`config.mk`:
```
export PLATFORM = ihp-sg13g2
export DESIGN_NAME = mp_alu_sequencer_flat
export DESIGN_NICKNAME = d
export VERILOG_FILES = /design/src/rtl/mp_alu_sequencer_if.sv /design/src/rtl/mp_alu_sequencer.sv /design/src/flat_wrapper.sv
export SDC_FILE = /design/constraint.sdc
export NUM_CORES = 1
export LEC_CHECK = 0
export BUFFER_PORTS_ARGS = -buffer_cell sg13g2_buf_2
export CAP_MARGIN = 10
export CORE_MARGIN = 17
export CORE_UTILIZATION = 62
export CTS_CLUSTER_DIAMETER = 150
export DETAILED_ROUTE_END_ITERATION = 10
export PLACE_DENSITY = 0.95
export SETUP_SLACK_MARGIN = 0.02
export SYNTH_ARGS = -nofsm -noshare
export SYNTH_HDL_FRONTEND = slang
export SYNTH_SLANG_ARGS = --single-unit
```
`constraint.sdc`:
```
create_clock -name CLK -period 4.5 [get_ports CLK]
set_input_delay 0.225 -clock CLK [delete_from_list [all_inputs] [get_ports CLK]]
set_output_delay 0.225 -clock CLK [all_outputs]
set_load 0.05 [all_outputs]
```
`src/rtl/mp_alu_sequencer_if.sv`:
```
// mp_alu_sequencer_if: command, data-memory and ALU signals of the multi-byte sequencer.
// The slave modport is the sequencer's view; master is the surrounding control/memory/ALU.
// Optional feature: define MPSEQ_ABORT_EN to add the abort / aborted pair.
interface mp_alu_sequencer_if #(
  parameter int AW    = 8,
  parameter int LEN_W = 4
);
  logic             cmd_valid;
  logic             cmd_ready;
  logic [1:0]       cmd_op;
  logic [LEN_W-1:0] cmd_len;
  logic [AW-1:0]    cmd_addr_a;
  logic [AW-1:0]    cmd_addr_b;
  logic [AW-1:0]    cmd_addr_d;
  logic             busy;
  logic             done;
  logic             carry_out;
  logic [AW-1:0]    mem_addr;
  logic [7:0]       mem_rd_data;
  logic             mem_wr_en;
  logic [7:0]       mem_wr_data;
  logic [2:0]       alu_op;
  logic             alu_start;
  logic             alu_addrc;
  logic             alu_cin;
  logic             alu_ovin;
  logic [7:0]       alu_a;
  logic [7:0]       alu_b;
  logic [7:0]       alu_result;
  logic             alu_cout;
`ifdef MPSEQ_ABORT_EN
  logic             abort;
  logic             aborted;
`endif

  modport slave (
    input  cmd_valid, cmd_op, cmd_len, cmd_addr_a, cmd_addr_b, cmd_addr_d,
    input  mem_rd_data, alu_result, alu_cout,
`ifdef MPSEQ_ABORT_EN
    input  abort,
    output aborted,
`endif
    output cmd_ready, busy, done, carry_out,
    output mem_addr, mem_wr_en, mem_wr_data,
    output alu_op, alu_start, alu_addrc, alu_cin, alu_ovin, alu_a, alu_b
  );

  modport master (
    output cmd_valid, cmd_op, cmd_len, cmd_addr_a, cmd_addr_b, cmd_addr_d,
    output mem_rd_data, alu_result, alu_cout,
`ifdef MPSEQ_ABORT_EN
    output abort,
    input  aborted,
`endif
    input  cmd_ready, busy, done, carry_out,
    input  mem_addr, mem_wr_en, mem_wr_data,
    input  alu_op, alu_start, alu_addrc, alu_cin, alu_ovin, alu_a, alu_b
  );
endinterface

```
`src/rtl/mp_alu_sequencer.sv`:
```
// mp_alu_sequencer: walks a 1..15-byte operand through an 8-bit shift/add ALU,
// chaining carry / shifted-out bits between bytes and writing each result byte back.
// Per byte: RDA (issue A read) -> RDB (latch A, issue B read) -> EXEC (ALU) -> WR.
// Optional feature: define MPSEQ_ABORT_EN to add the abort input and aborted pulse.
module mp_alu_sequencer #(
  parameter int AW    = 8,
  parameter int LEN_W = 4
) (
  input logic               CLK,
  input logic               reset,
  mp_alu_sequencer_if.slave bus
);

  typedef enum logic [2:0] {
    ST_IDLE = 3'd0,
    ST_RDA  = 3'd1,
    ST_RDB  = 3'd2,
    ST_EXEC = 3'd3,
    ST_WR   = 3'd4,
    ST_DONE = 3'd5
  } state_t;

  localparam logic [1:0]       OP_ADD   = 2'b00;
  localparam logic [1:0]       OP_SHL   = 2'b01;
  localparam logic [1:0]       OP_SHR   = 2'b10;
  localparam logic [1:0]       OP_SRA   = 2'b11;
  localparam logic [LEN_W-1:0] LEN_ONE  = {{(LEN_W-1){1'b0}}, 1'b1};
  localparam logic [LEN_W-1:0] LEN_ZERO = {LEN_W{1'b0}};
  localparam logic [AW-1:0]    ADDR_ZERO = {AW{1'b0}};

  state_t           state_r;
  logic [1:0]       op_r;
  logic [LEN_W-1:0] len_r;
  logic [LEN_W-1:0] cnt_r;
  logic [AW-1:0]    base_a_r;
  logic [AW-1:0]    base_b_r;
  logic [AW-1:0]    base_d_r;
  logic [7:0]       a_reg_r;
  logic [7:0]       res_r;
  logic             carry_r;
  logic             cmd_ready_r;
  logic             busy_r;
  logic             done_r;
  logic             carry_out_r;
  logic             mem_wr_en_r;
  logic [AW-1:0]    mem_addr_r;

  logic [AW-1:0]    idx_s;
  logic [AW-1:0]    idx_next_s;
  logic [AW-1:0]    idx_start_s;
  logic             first_s;
  logic             last_s;
  logic             carry_next_s;
  logic             abort_s;

  // Byte offset for the cnt-th processed byte: right shifts walk MSB first.
  function automatic logic [AW-1:0] byte_offset(input logic [1:0]       op,
                                                input logic [LEN_W-1:0] len,
                                                input logic [LEN_W-1:0] cnt);
    logic [LEN_W-1:0] idx;
    if (op[1]) begin
      idx = len - cnt - LEN_ONE;
    end else begin
      idx = cnt;
    end
    return AW'(idx);
  endfunction

  assign idx_s       = byte_offset(op_r, len_r, cnt_r);
  assign idx_next_s  = byte_offset(op_r, len_r, cnt_r + LEN_ONE);
  assign idx_start_s = byte_offset(bus.cmd_op, bus.cmd_len, LEN_ZERO);
  assign first_s     = (cnt_r == LEN_ZERO);
  assign last_s      = (cnt_r == (len_r - LEN_ONE));

  // Carry into the next byte: ALU carry for ADD, the bit shifted out of a_reg for shifts.
  always_comb begin
    carry_next_s = 1'b0;
    case (op_r)
      OP_ADD:  carry_next_s = bus.alu_cout;
      OP_SHL:  carry_next_s = a_reg_r[7];
      OP_SHR:  carry_next_s = a_reg_r[0];
      OP_SRA:  carry_next_s = a_reg_r[0];
      default: carry_next_s = 1'b0;
    endcase
  end

  // ALU drive: combinational in EXEC because operand B arrives from memory that cycle.
  always_comb begin
    bus.alu_op    = 3'b000;
    bus.alu_start = 1'b0;
    bus.alu_addrc = 1'b0;
    bus.alu_cin   = 1'b0;
    bus.alu_ovin  = 1'b0;
    bus.alu_a     = 8'h00;
    bus.alu_b     = 8'h00;
    if (state_r == ST_EXEC) begin
      bus.alu_a = a_reg_r;
      case (op_r)
        OP_ADD: begin
          bus.alu_op = 3'b000;
          bus.alu_b  = bus.mem_rd_data;
          if (first_s) begin
            bus.alu_start = 1'b1;
          end else begin
            bus.alu_addrc = 1'b1;
            bus.alu_cin   = carry_r;
          end
        end
        OP_SHL: begin
          bus.alu_b = 8'h01;
          if (first_s) begin
            bus.alu_op = 3'b010;
          end else begin
            bus.alu_op   = 3'b011;
            bus.alu_ovin = carry_r;
          end
        end
        OP_SHR, OP_SRA: begin
          bus.alu_b = 8'h01;
          if (first_s) begin
            bus.alu_op = (op_r == OP_SHR) ? 3'b110 : 3'b100;
          end else begin
            bus.alu_op   = 3'b101;
            bus.alu_ovin = carry_r;
          end
        end
        default: bus.alu_op = 3'b000;
      endcase
    end else begin
      bus.alu_op = 3'b000;
    end
  end

  // Sequencer FSM with registered memory/handshake outputs.
  always_ff @(posedge CLK or posedge reset) begin
    if (reset) begin
      state_r     <= ST_IDLE;
      op_r        <= 2'b00;
      len_r       <= LEN_ZERO;
      cnt_r       <= LEN_ZERO;
      base_a_r    <= ADDR_ZERO;
      base_b_r    <= ADDR_ZERO;
      base_d_r    <= ADDR_ZERO;
      a_reg_r     <= 8'h00;
      res_r       <= 8'h00;
      carry_r     <= 1'b0;
      cmd_ready_r <= 1'b1;
      busy_r      <= 1'b0;
      done_r      <= 1'b0;
      carry_out_r <= 1'b0;
      mem_wr_en_r <= 1'b0;
      mem_addr_r  <= ADDR_ZERO;
    end else if (abort_s) begin
      // abandon the command; carry_out keeps the last completed result
      state_r     <= ST_IDLE;
      cmd_ready_r <= 1'b1;
      busy_r      <= 1'b0;
      done_r      <= 1'b0;
      mem_wr_en_r <= 1'b0;
      mem_addr_r  <= ADDR_ZERO;
      res_r       <= 8'h00;
    end else begin
      case (state_r)
        ST_IDLE: begin
          if (bus.cmd_valid) begin
            op_r        <= bus.cmd_op;
            len_r       <= bus.cmd_len;
            base_a_r    <= bus.cmd_addr_a;
            base_b_r    <= bus.cmd_addr_b;
            base_d_r    <= bus.cmd_addr_d;
            cnt_r       <= LEN_ZERO;
            carry_r     <= 1'b0;
            cmd_ready_r <= 1'b0;
            busy_r      <= 1'b1;
            if (bus.cmd_len == LEN_ZERO) begin
              state_r     <= ST_DONE;
              done_r      <= 1'b1;
              carry_out_r <= 1'b0;
            end else begin
              state_r    <= ST_RDA;
              mem_addr_r <= bus.cmd_addr_a + idx_start_s;
            end
          end
        end
        ST_RDA: begin
          state_r    <= ST_RDB;
          mem_addr_r <= base_b_r + idx_s;
        end
        ST_RDB: begin
          state_r    <= ST_EXEC;
          a_reg_r    <= bus.mem_rd_data;
          mem_addr_r <= ADDR_ZERO;
        end
        ST_EXEC: begin
          state_r     <= ST_WR;
          res_r       <= bus.alu_result;
          carry_r     <= carry_next_s;
          mem_wr_en_r <= 1'b1;
          mem_addr_r  <= base_d_r + idx_s;
        end
        ST_WR: begin
          mem_wr_en_r <= 1'b0;
          res_r       <= 8'h00;
          if (last_s) begin
            state_r     <= ST_DONE;
            done_r      <= 1'b1;
            carry_out_r <= carry_r;
            mem_addr_r  <= ADDR_ZERO;
          end else begin
            state_r    <= ST_RDA;
            cnt_r      <= cnt_r + LEN_ONE;
            mem_addr_r <= base_a_r + idx_next_s;
          end
        end
        ST_DONE: begin
          state_r     <= ST_IDLE;
          done_r      <= 1'b0;
          busy_r      <= 1'b0;
          cmd_ready_r <= 1'b1;
        end
        default: begin
          state_r     <= ST_IDLE;
          done_r      <= 1'b0;
          busy_r      <= 1'b0;
          cmd_ready_r <= 1'b1;
          mem_wr_en_r <= 1'b0;
          mem_addr_r  <= ADDR_ZERO;
        end
      endcase
    end
  end

  assign bus.cmd_ready   = cmd_ready_r;
  assign bus.busy        = busy_r;
  assign bus.carry_out   = carry_out_r;
  assign bus.mem_addr    = mem_addr_r;
  assign bus.mem_wr_data = res_r;

`ifdef MPSEQ_ABORT_EN
  logic aborted_r;

  assign abort_s = bus.abort && (state_r != ST_IDLE);

  // One-cycle pulse marking an abandoned command.
  always_ff @(posedge CLK or posedge reset) begin
    if (reset) begin
      aborted_r <= 1'b0;
    end else begin
      aborted_r <= abort_s;
    end
  end

  // An abort in WR or DONE must suppress the write / completion already on the wires.
  assign bus.aborted   = aborted_r;
  assign bus.mem_wr_en = mem_wr_en_r & ~abort_s;
  assign bus.done      = done_r & ~abort_s;
`else
  assign abort_s       = 1'b0;
  assign bus.mem_wr_en = mem_wr_en_r;
  assign bus.done      = done_r;
`endif

endmodule

```
`src/flat_wrapper.sv`:
```
// flat-port wrapper written by rule: the top's interface ports become plain ports
module mp_alu_sequencer_flat 
#(
  parameter int AW    = 8,
  parameter int LEN_W = 4
)
  (CLK, reset, bus_cmd_valid, bus_cmd_op, bus_cmd_len, bus_cmd_addr_a, bus_cmd_addr_b, bus_cmd_addr_d, bus_mem_rd_data, bus_alu_result, bus_alu_cout, bus_cmd_ready, bus_busy, bus_done, bus_carry_out, bus_mem_addr, bus_mem_wr_en, bus_mem_wr_data, bus_alu_op, bus_alu_start, bus_alu_addrc, bus_alu_cin, bus_alu_ovin, bus_alu_a, bus_alu_b);
  mp_alu_sequencer_if #(.AW(AW), .LEN_W(LEN_W)) bus_i ();
  input logic CLK;
  input logic reset;
  input wire logic [$bits(bus_i.cmd_valid)-1:0] bus_cmd_valid;
  input wire logic [$bits(bus_i.cmd_op)-1:0] bus_cmd_op;
  input wire logic [$bits(bus_i.cmd_len)-1:0] bus_cmd_len;
  input wire logic [$bits(bus_i.cmd_addr_a)-1:0] bus_cmd_addr_a;
  input wire logic [$bits(bus_i.cmd_addr_b)-1:0] bus_cmd_addr_b;
  input wire logic [$bits(bus_i.cmd_addr_d)-1:0] bus_cmd_addr_d;
  input wire logic [$bits(bus_i.mem_rd_data)-1:0] bus_mem_rd_data;
  input wire logic [$bits(bus_i.alu_result)-1:0] bus_alu_result;
  input wire logic [$bits(bus_i.alu_cout)-1:0] bus_alu_cout;
  output wire logic [$bits(bus_i.cmd_ready)-1:0] bus_cmd_ready;
  output wire logic [$bits(bus_i.busy)-1:0] bus_busy;
  output wire logic [$bits(bus_i.done)-1:0] bus_done;
  output wire logic [$bits(bus_i.carry_out)-1:0] bus_carry_out;
  output wire logic [$bits(bus_i.mem_addr)-1:0] bus_mem_addr;
  output wire logic [$bits(bus_i.mem_wr_en)-1:0] bus_mem_wr_en;
  output wire logic [$bits(bus_i.mem_wr_data)-1:0] bus_mem_wr_data;
  output wire logic [$bits(bus_i.alu_op)-1:0] bus_alu_op;
  output wire logic [$bits(bus_i.alu_start)-1:0] bus_alu_start;
  output wire logic [$bits(bus_i.alu_addrc)-1:0] bus_alu_addrc;
  output wire logic [$bits(bus_i.alu_cin)-1:0] bus_alu_cin;
  output wire logic [$bits(bus_i.alu_ovin)-1:0] bus_alu_ovin;
  output wire logic [$bits(bus_i.alu_a)-1:0] bus_alu_a;
  output wire logic [$bits(bus_i.alu_b)-1:0] bus_alu_b;
  assign bus_i.cmd_valid = bus_cmd_valid;
  assign bus_i.cmd_op = bus_cmd_op;
  assign bus_i.cmd_len = bus_cmd_len;
  assign bus_i.cmd_addr_a = bus_cmd_addr_a;
  assign bus_i.cmd_addr_b = bus_cmd_addr_b;
  assign bus_i.cmd_addr_d = bus_cmd_addr_d;
  assign bus_i.mem_rd_data = bus_mem_rd_data;
  assign bus_i.alu_result = bus_alu_result;
  assign bus_i.alu_cout = bus_alu_cout;
  assign bus_cmd_ready = bus_i.cmd_ready;
  assign bus_busy = bus_i.busy;
  assign bus_done = bus_i.done;
  assign bus_carry_out = bus_i.carry_out;
  assign bus_mem_addr = bus_i.mem_addr;
  assign bus_mem_wr_en = bus_i.mem_wr_en;
  assign bus_mem_wr_data = bus_i.mem_wr_data;
  assign bus_alu_op = bus_i.alu_op;
  assign bus_alu_start = bus_i.alu_start;
  assign bus_alu_addrc = bus_i.alu_addrc;
  assign bus_alu_cin = bus_i.alu_cin;
  assign bus_alu_ovin = bus_i.alu_ovin;
  assign bus_alu_a = bus_i.alu_a;
  assign bus_alu_b = bus_i.alu_b;
  mp_alu_sequencer #(.AW(AW), .LEN_W(LEN_W)) u_core (.CLK(CLK), .reset(reset), .bus(bus_i));
endmodule
```
### After elaboration in Yosys (flattened, before gate mapping)

Index checks and enable logic that the tools add are counted.

* input port bits: 50
* logic and storage cells: 112
* register bits after elaboration: 67
* output and inout port bits: 44

* mux-type cells: 49
* $add $sub $neg: 11
* bitwise operators: 3
* reductions and logical operators: 19
* equality and inequality tests: 14

Operator list (number)
* 8-bit two-way mux: 5
* 8-bit case mux with 5 select lines: 1
* 8-bit by 4-bit adder with 8-bit output: 4
* 8-bit case mux with 2 select lines: 2
* 1-bit two-way mux: 20
* 4-bit two-way mux: 5
* 4-bit by 1-bit subtractor with 4-bit output (second input constant): 4
* 3-bit two-way mux: 5
* 3-bit case mux with 5 select lines: 1
* 1-bit case mux with 2 select lines: 5
* 3-bit case mux with 3 select lines: 1
* 4-bit zero test: 2
* 4-bit case mux with 2 select lines: 1
* 4-bit AND reduction: 2
* 4-bit OR reduction: 2
* 4-bit subtractor: 2
* 3-bit by 2-bit equality test with 1-bit output (second input constant): 2
* 3-bit equality test (second input constant): 2
* 2-bit inequality test (second input constant): 3
* 1-bit case mux with 3 select lines: 2
* 2-bit AND reduction: 3
* 3-bit AND reduction: 2
* 2-bit nonzero test: 3
* 3-bit OR reduction: 2
* other kinds (11): 15

### Longest topological paths before layout

* depth in word-level cells: 7
* depth in mapped cells: 13
* gate-level depth less buffers: 9

### Worst setup path after synthesis

No wires, ideal clock.

* path kind: register -> output
* start point: register u_core.state_r[2]
* end point: output port bus_alu_cin
* setup slack: 2699 ps
* stages on the path, launching flop included: 9
* arrival: 1576 ps
* data required time: 4275 ps
* path buffers: 4
* cell sequence: dfrbpq_1 > buf_1 > nand3b_1 > buf_2 > buf_1 > nor2b_1 > buf_1 > nor2b_1 > and2_1

* cells in the longest elaborated chain, start to end: 2

RTL lines
* from (decl): RTL line mp_alu_sequencer.sv:31 `state_t state_r;`
* from (signal assigned): RTL line mp_alu_sequencer.sv:137 `state_r <= ST_IDLE;`
* from (signal assigned): RTL line mp_alu_sequencer.sv:155 `state_r <= ST_IDLE;`
* from (signal assigned): RTL line mp_alu_sequencer.sv:176 `state_r <= ST_DONE;`
* 3-bit by 2-bit equality test with 1-bit output: RTL line mp_alu_sequencer.sv:96 `if (state_r == ST_EXEC) begin`
* 1-bit two-way mux: RTL line mp_alu_sequencer.sv:96
* to (decl): RTL line flat_wrapper.sv:30 `output wire logic [$bits(bus_i.alu_cin)-1:0] bus_alu_cin;`

Every way passes these cells.

### Final worst setup path

* start point: register u_core.cnt_r[2]
* end point: register u_core.mem_addr_r[4] (netlist: u_core.bus.mem_addr[4])

* cells in the longest elaborated chain, start to end: 7
* elaborated cells between the ends (all ways): 13
* those cells by class: add/sub (8); eq/ne (1); mux (4)

RTL lines
* from (decl): RTL line mp_alu_sequencer.sv:34 `logic [LEN_W-1:0] cnt_r;`
* from (signal assigned): RTL line mp_alu_sequencer.sv:211 `cnt_r <= cnt_r + LEN_ONE;`
* 4-bit by 1-bit adder with 4-bit output: RTL line mp_alu_sequencer.sv:70 `assign idx_next_s = byte_offset(op_r, len_r, cnt_r + LEN_ONE);`
* 4-bit subtractor: RTL line mp_alu_sequencer.sv:62 `idx = len - cnt - LEN_ONE;`
* 4-bit by 1-bit subtractor with 4-bit output: RTL line mp_alu_sequencer.sv:62
* 4-bit two-way mux: RTL line mp_alu_sequencer.sv:61 `if (op[1]) begin`
* 8-bit by 4-bit adder with 8-bit output: RTL line mp_alu_sequencer.sv:212 `mem_addr_r <= base_a_r + idx_next_s;`
* 8-bit two-way mux: RTL line mp_alu_sequencer.sv:204 `if (last_s) begin`
* 8-bit case mux with 5 select lines (*): RTL line mp_alu_sequencer.sv:163 `case (state_r)`
* to (signal assigned): RTL line mp_alu_sequencer.sv:181 `mem_addr_r <= bus.cmd_addr_a + idx_start_s;`
* to (signal assigned): RTL line mp_alu_sequencer.sv:199 `mem_addr_r <= base_d_r + idx_s;`
* to (signal assigned): RTL line mp_alu_sequencer.sv:212
* to (decl): RTL line mp_alu_sequencer.sv:46 `logic [AW-1:0] mem_addr_r;`

Mark *: on every way between the ends. The rest lies on a longest branch, timed or not.
A chain may end at the register's enable or synchronous reset.

==> Implementation_results.wiki <==
{| class="wikitable"
! Metric !! Value
|-
| Skew final || 0.00919 ns
|-
| Number of flip-flops and latches in the synthesized netlist || 67
|-
| Core region area || 13,200 um2
|-
| Predominant post-synthesis flop cell || sg13g2_dfrbpq_1
|-
| Share of the yosys chip area belonging to registers || 38.4%
|-
| I/O pin count || 94
|-
| Slew at the pin with the worst max-slew slack || 0.554 ns
|-
| Max-slew violations || 0
|-
| Slew headroom || 77.9%
|-
| Initial cell density of the core || 64.6%
|-
| Leading area contributor after synthesis || sg13g2_dfrbpq_1
|-
| Clock tree from TritonCTS || done
|-
| Initial antenna violation count || 0
|-
| Cell types with the highest counts after synthesis || 67 x sg13g2_dfrbpq_1, 56 x sg13g2_mux2_1, 42 x sg13g2_nand2_1
|-
| Final Instance Count excl. Fillers || 693
|-
| Total Routed Length || 19,300 um
|-
| Startpoint type of the worst setup path || flop
|-
| HP Class || in2reg
|-
| Fraction of layout cells with a size suffix above 1 || 16.6%
|-
| Wire length the detailed router placed on Metal2 || 10,200 um
|-
| Achievable Freq || 421 MHz
|-
| Remaining global-route overflow || 0
|-
| Clock transition at the register clock pins on the worst setup and hold paths after CTS || 0.03 ns
|-
| Maximum clock insertion buffer count || 2
|-
| Count of inserted tapcells || 0
|-
| Area added between synthesis and finish || 14.4%
|-
| Count of hold buffers inserted by post-cts repair || 0
|-
| WL/cell || 27.8 um
|-
| Setup bufs post-CTS || 0
|-
| Htree depth || 4
|-
| Count of endpoints failing setup in the final report || 0
|-
| All-Layer GR Usage || 11.2%
|-
| Wire length on Metal3 || 6990 um
|-
| Post-CTS resize count || 0
|-
| Pins over their fanout limit || 1
|-
| Amount of wire on Metal4 after detailed routing || 1950 um
|-
| Fin util || 73.9%
|-
| Setup repair after global routing missed its margin || no
|-
| Horizontal die dimension || 151 um
|-
| Biggest fanout along the worst timing path || 8
|-
| Data arrival time of the critical path || 2.57 ns
|-
| Number of warning messages in the yosys log || 1
|-
| Standard-cell row count || 30
|-
| Vias in the first global route || 4,440
|-
| Outcome || complete, but fails checks
|-
| Critical path required time || 4.70 ns
|-
| Highest metal used || Metal5
|-
| Post-Synthesis Mean Instance Area || 15.0 um2
|-
| Cell count after synthesis || 571
|-
| Pin count of the biggest net entering global routing || 17
|-
| Leakage || 297 nW
|-
| Overall power of the completed layout || 3.61 mW
|-
| Violations in the final reports || max-fanout violations
|-
| Internal reg-to-reg setup slack || 2.13 ns
|-
| CP Class || reg2reg
|-
| Final Hold Violating Endpoints || 0
|-
| Count of inserted antenna diode cells || 0
|-
| GPL Wtd Cong || 0.514
|-
| Number of CTS-inserted buffers || 17
|-
| Detailed-route vias per instance || 6.96
|-
| Post-route minimum period || 2.37 ns
|-
| Share of Yosys cell area claimed by the top area cell type || 38.4%
|-
| Maxcap violations || 0
|-
| Overall die area || 22,900 um2
|-
| Netlist Area Pre-Place || 8540 um2
|-
| Power density over cell area || 369 nW/um2
|-
| Die boundary height || 151 um
|-
| Top area cells in the synthesized netlist || sg13g2_dfrbpq_1 38%, sg13g2_mux2_1 12%, sg13g2_xnor2_1 5.3%
|-
| Iteration-0 DRC count of the detailed router || 406
|-
| Final critical-path share of the clock period || 52.8%
|-
| Worst-Skew Late Latency || 0.34 ns
|-
| Post-Syn Nets || 621
|-
| Cell Count Post-Placement || 663
|-
| I/O Buffers || 93
|-
| Detail Route Antenna Nets || 0
|-
| Maximum VDD drop || 5.69 mV
|-
| Wire length of the first global-routing pass || 29,900 um
|-
| Critical path capture point type || flop
|-
| Via count || 4,826
|-
| Setup TNS after final layout || 0 ns
|-
| Hold Slack || 0.0758 ns
|-
| Cell with the most instances after synthesis || sg13g2_dfrbpq_1
|-
| Distinct cell type count after synthesis || 34
|-
| Cell chosen for the clock root || sg13g2_buf_4
|-
| Number of DRC violations after detailed routing || 0
|-
| Layout Nets || 732
|-
| Sinks on Clock Net || 67
|-
| First-pass detailed-route iteration total || 5
|-
| Dpl hpwl || 15,300 um
|}
final timing paths:
path	to	start	depth (start not counted)
setup / recovery	u_core.bus.mem_addr[4]	u_core.cnt_r[2]	10
hold / removal	u_core.base_d_r[2]	bus_cmd_addr_d[2]	2
min in group asynchronous	u_core.bus.mem_addr[0]	reset	2
setup reg to reg	u_core.bus.mem_addr[4]	u_core.cnt_r[2]	10
max in group asynchronous	u_core.base_b_r[0]	reset	5
hold reg to reg	u_core.bus.carry_out	u_core.bus.carry_out	2
kinds of logic after synthesis:
| logic type | count (synthesis) | share of synthesized area, % |
|---|---|---|
| AOI/OAI and AO/OA | 123 | 14.7 |
| buffers and inverters | 76 | 6.50 |
| DFF | 67 | 38.4 |
| muxes | 56 | 11.9 |
| xor gates and xnor gates | 33 | 5.61 |
| and+or+nand+nor | 216 | 22.9 |
worst max-delay path, cell delays in order, from the launching register on:
cell	delay (ns)
sg13g2_dfrbpq_1	0.23
sg13g2_buf_1	0.19
sg13g2_inv_2	0.13
sg13g2_xnor2_1	0.21
sg13g2_a22oi_1	0.17
sg13g2_nand2_1	0.11
sg13g2_a221oi_1	0.48
sg13g2_mux2_1	0.22
sg13g2_o21ai_1	0.05
sg13g2_nor4_1	0.31
sg13g2_a22oi_1	0.14
cell type report:
class                      instances  area [um2]
multi-input combinational        428        4700
sequential                        67        3280
fill                             519        3450
timing repair buffer             133        1130
inverter                          35         192
clock inverter                    13        70.8
clock buffer                      17         392
where the power goes:
part           total [mW]  internal [mW]  switching [mW]
clock network       0.452          0.277           0.175
registers            1.36           1.21           0.155
logic                1.80          0.724            1.07
total                3.61           2.21            1.40
cell usage in the layout, fill, tap and decap left out, types with 4 or more instances in the layout:
master           netlist  layout
sg13g2_a22oi_1        22      22
sg13g2_and4_1          4       4
sg13g2_and3_1          5       5
sg13g2_a21oi_1        40      40
sg13g2_nor2b_1        10      10
sg13g2_nand2_1        42      42
sg13g2_and2_1         33      33
sg13g2_buf_2           7      93
sg13g2_a21o_1         11      11
sg13g2_o21ai_1        39      39
sg13g2_mux2_1         56      56
sg13g2_nor3_1         17      17
sg13g2_dfrbpq_1       67      67
sg13g2_nor4_1          9       9
sg13g2_xnor2_1        31      31
sg13g2_nand3b_1        9       9
sg13g2_nand4_1         4       4
sg13g2_nand2b_1       21      21
sg13g2_buf_1          28      40
sg13g2_inv_1          34      47
sg13g2_a221oi_1       10      10
sg13g2_nand3_1        19      19
sg13g2_nor2_1         33      33
sg13g2_buf_8           1      16
stage by stage:
| stage | cell area [um2] | setup slack, ns |
|---|---|---|
| global placement | 9310 | 2.32 |
| finish | 9780 | 2.13 |
| global route | 9780 | 1.92 |
| floorplan | 8540 | 2.70 |
| CTS | 9780 | 2.15 |
| detailed placement | 9310 | 2.27 |
routing by layer:
layer,global-route usage (%),vias to the layer above
Metal1,-,2271
Metal2,31.9,2172
Metal3,14.0,368
Metal4,1.10,15
Metal5,0.152,-
sequential cells by signal, summed over array words and instances (netlist names):
signal                  count
u_core.bus.busy             1
u_core.bus.mem_addr         8
u_core.bus.cmd_ready        1
u_core.bus.mem_wr_en        1
u_core.bus.mem_wr_data      8
u_core.bus.done             1
u_core.base_a_r             8
u_core.op_r                 2
u_core.base_b_r             8
u_core.base_d_r             8
u_core.state_r              3
u_core.carry_r              1
u_core.len_r                4
u_core.bus.carry_out        1
u_core.cnt_r                4
u_core.a_reg_r              8
No activity file was read; power rests on OpenSTA's default activity.
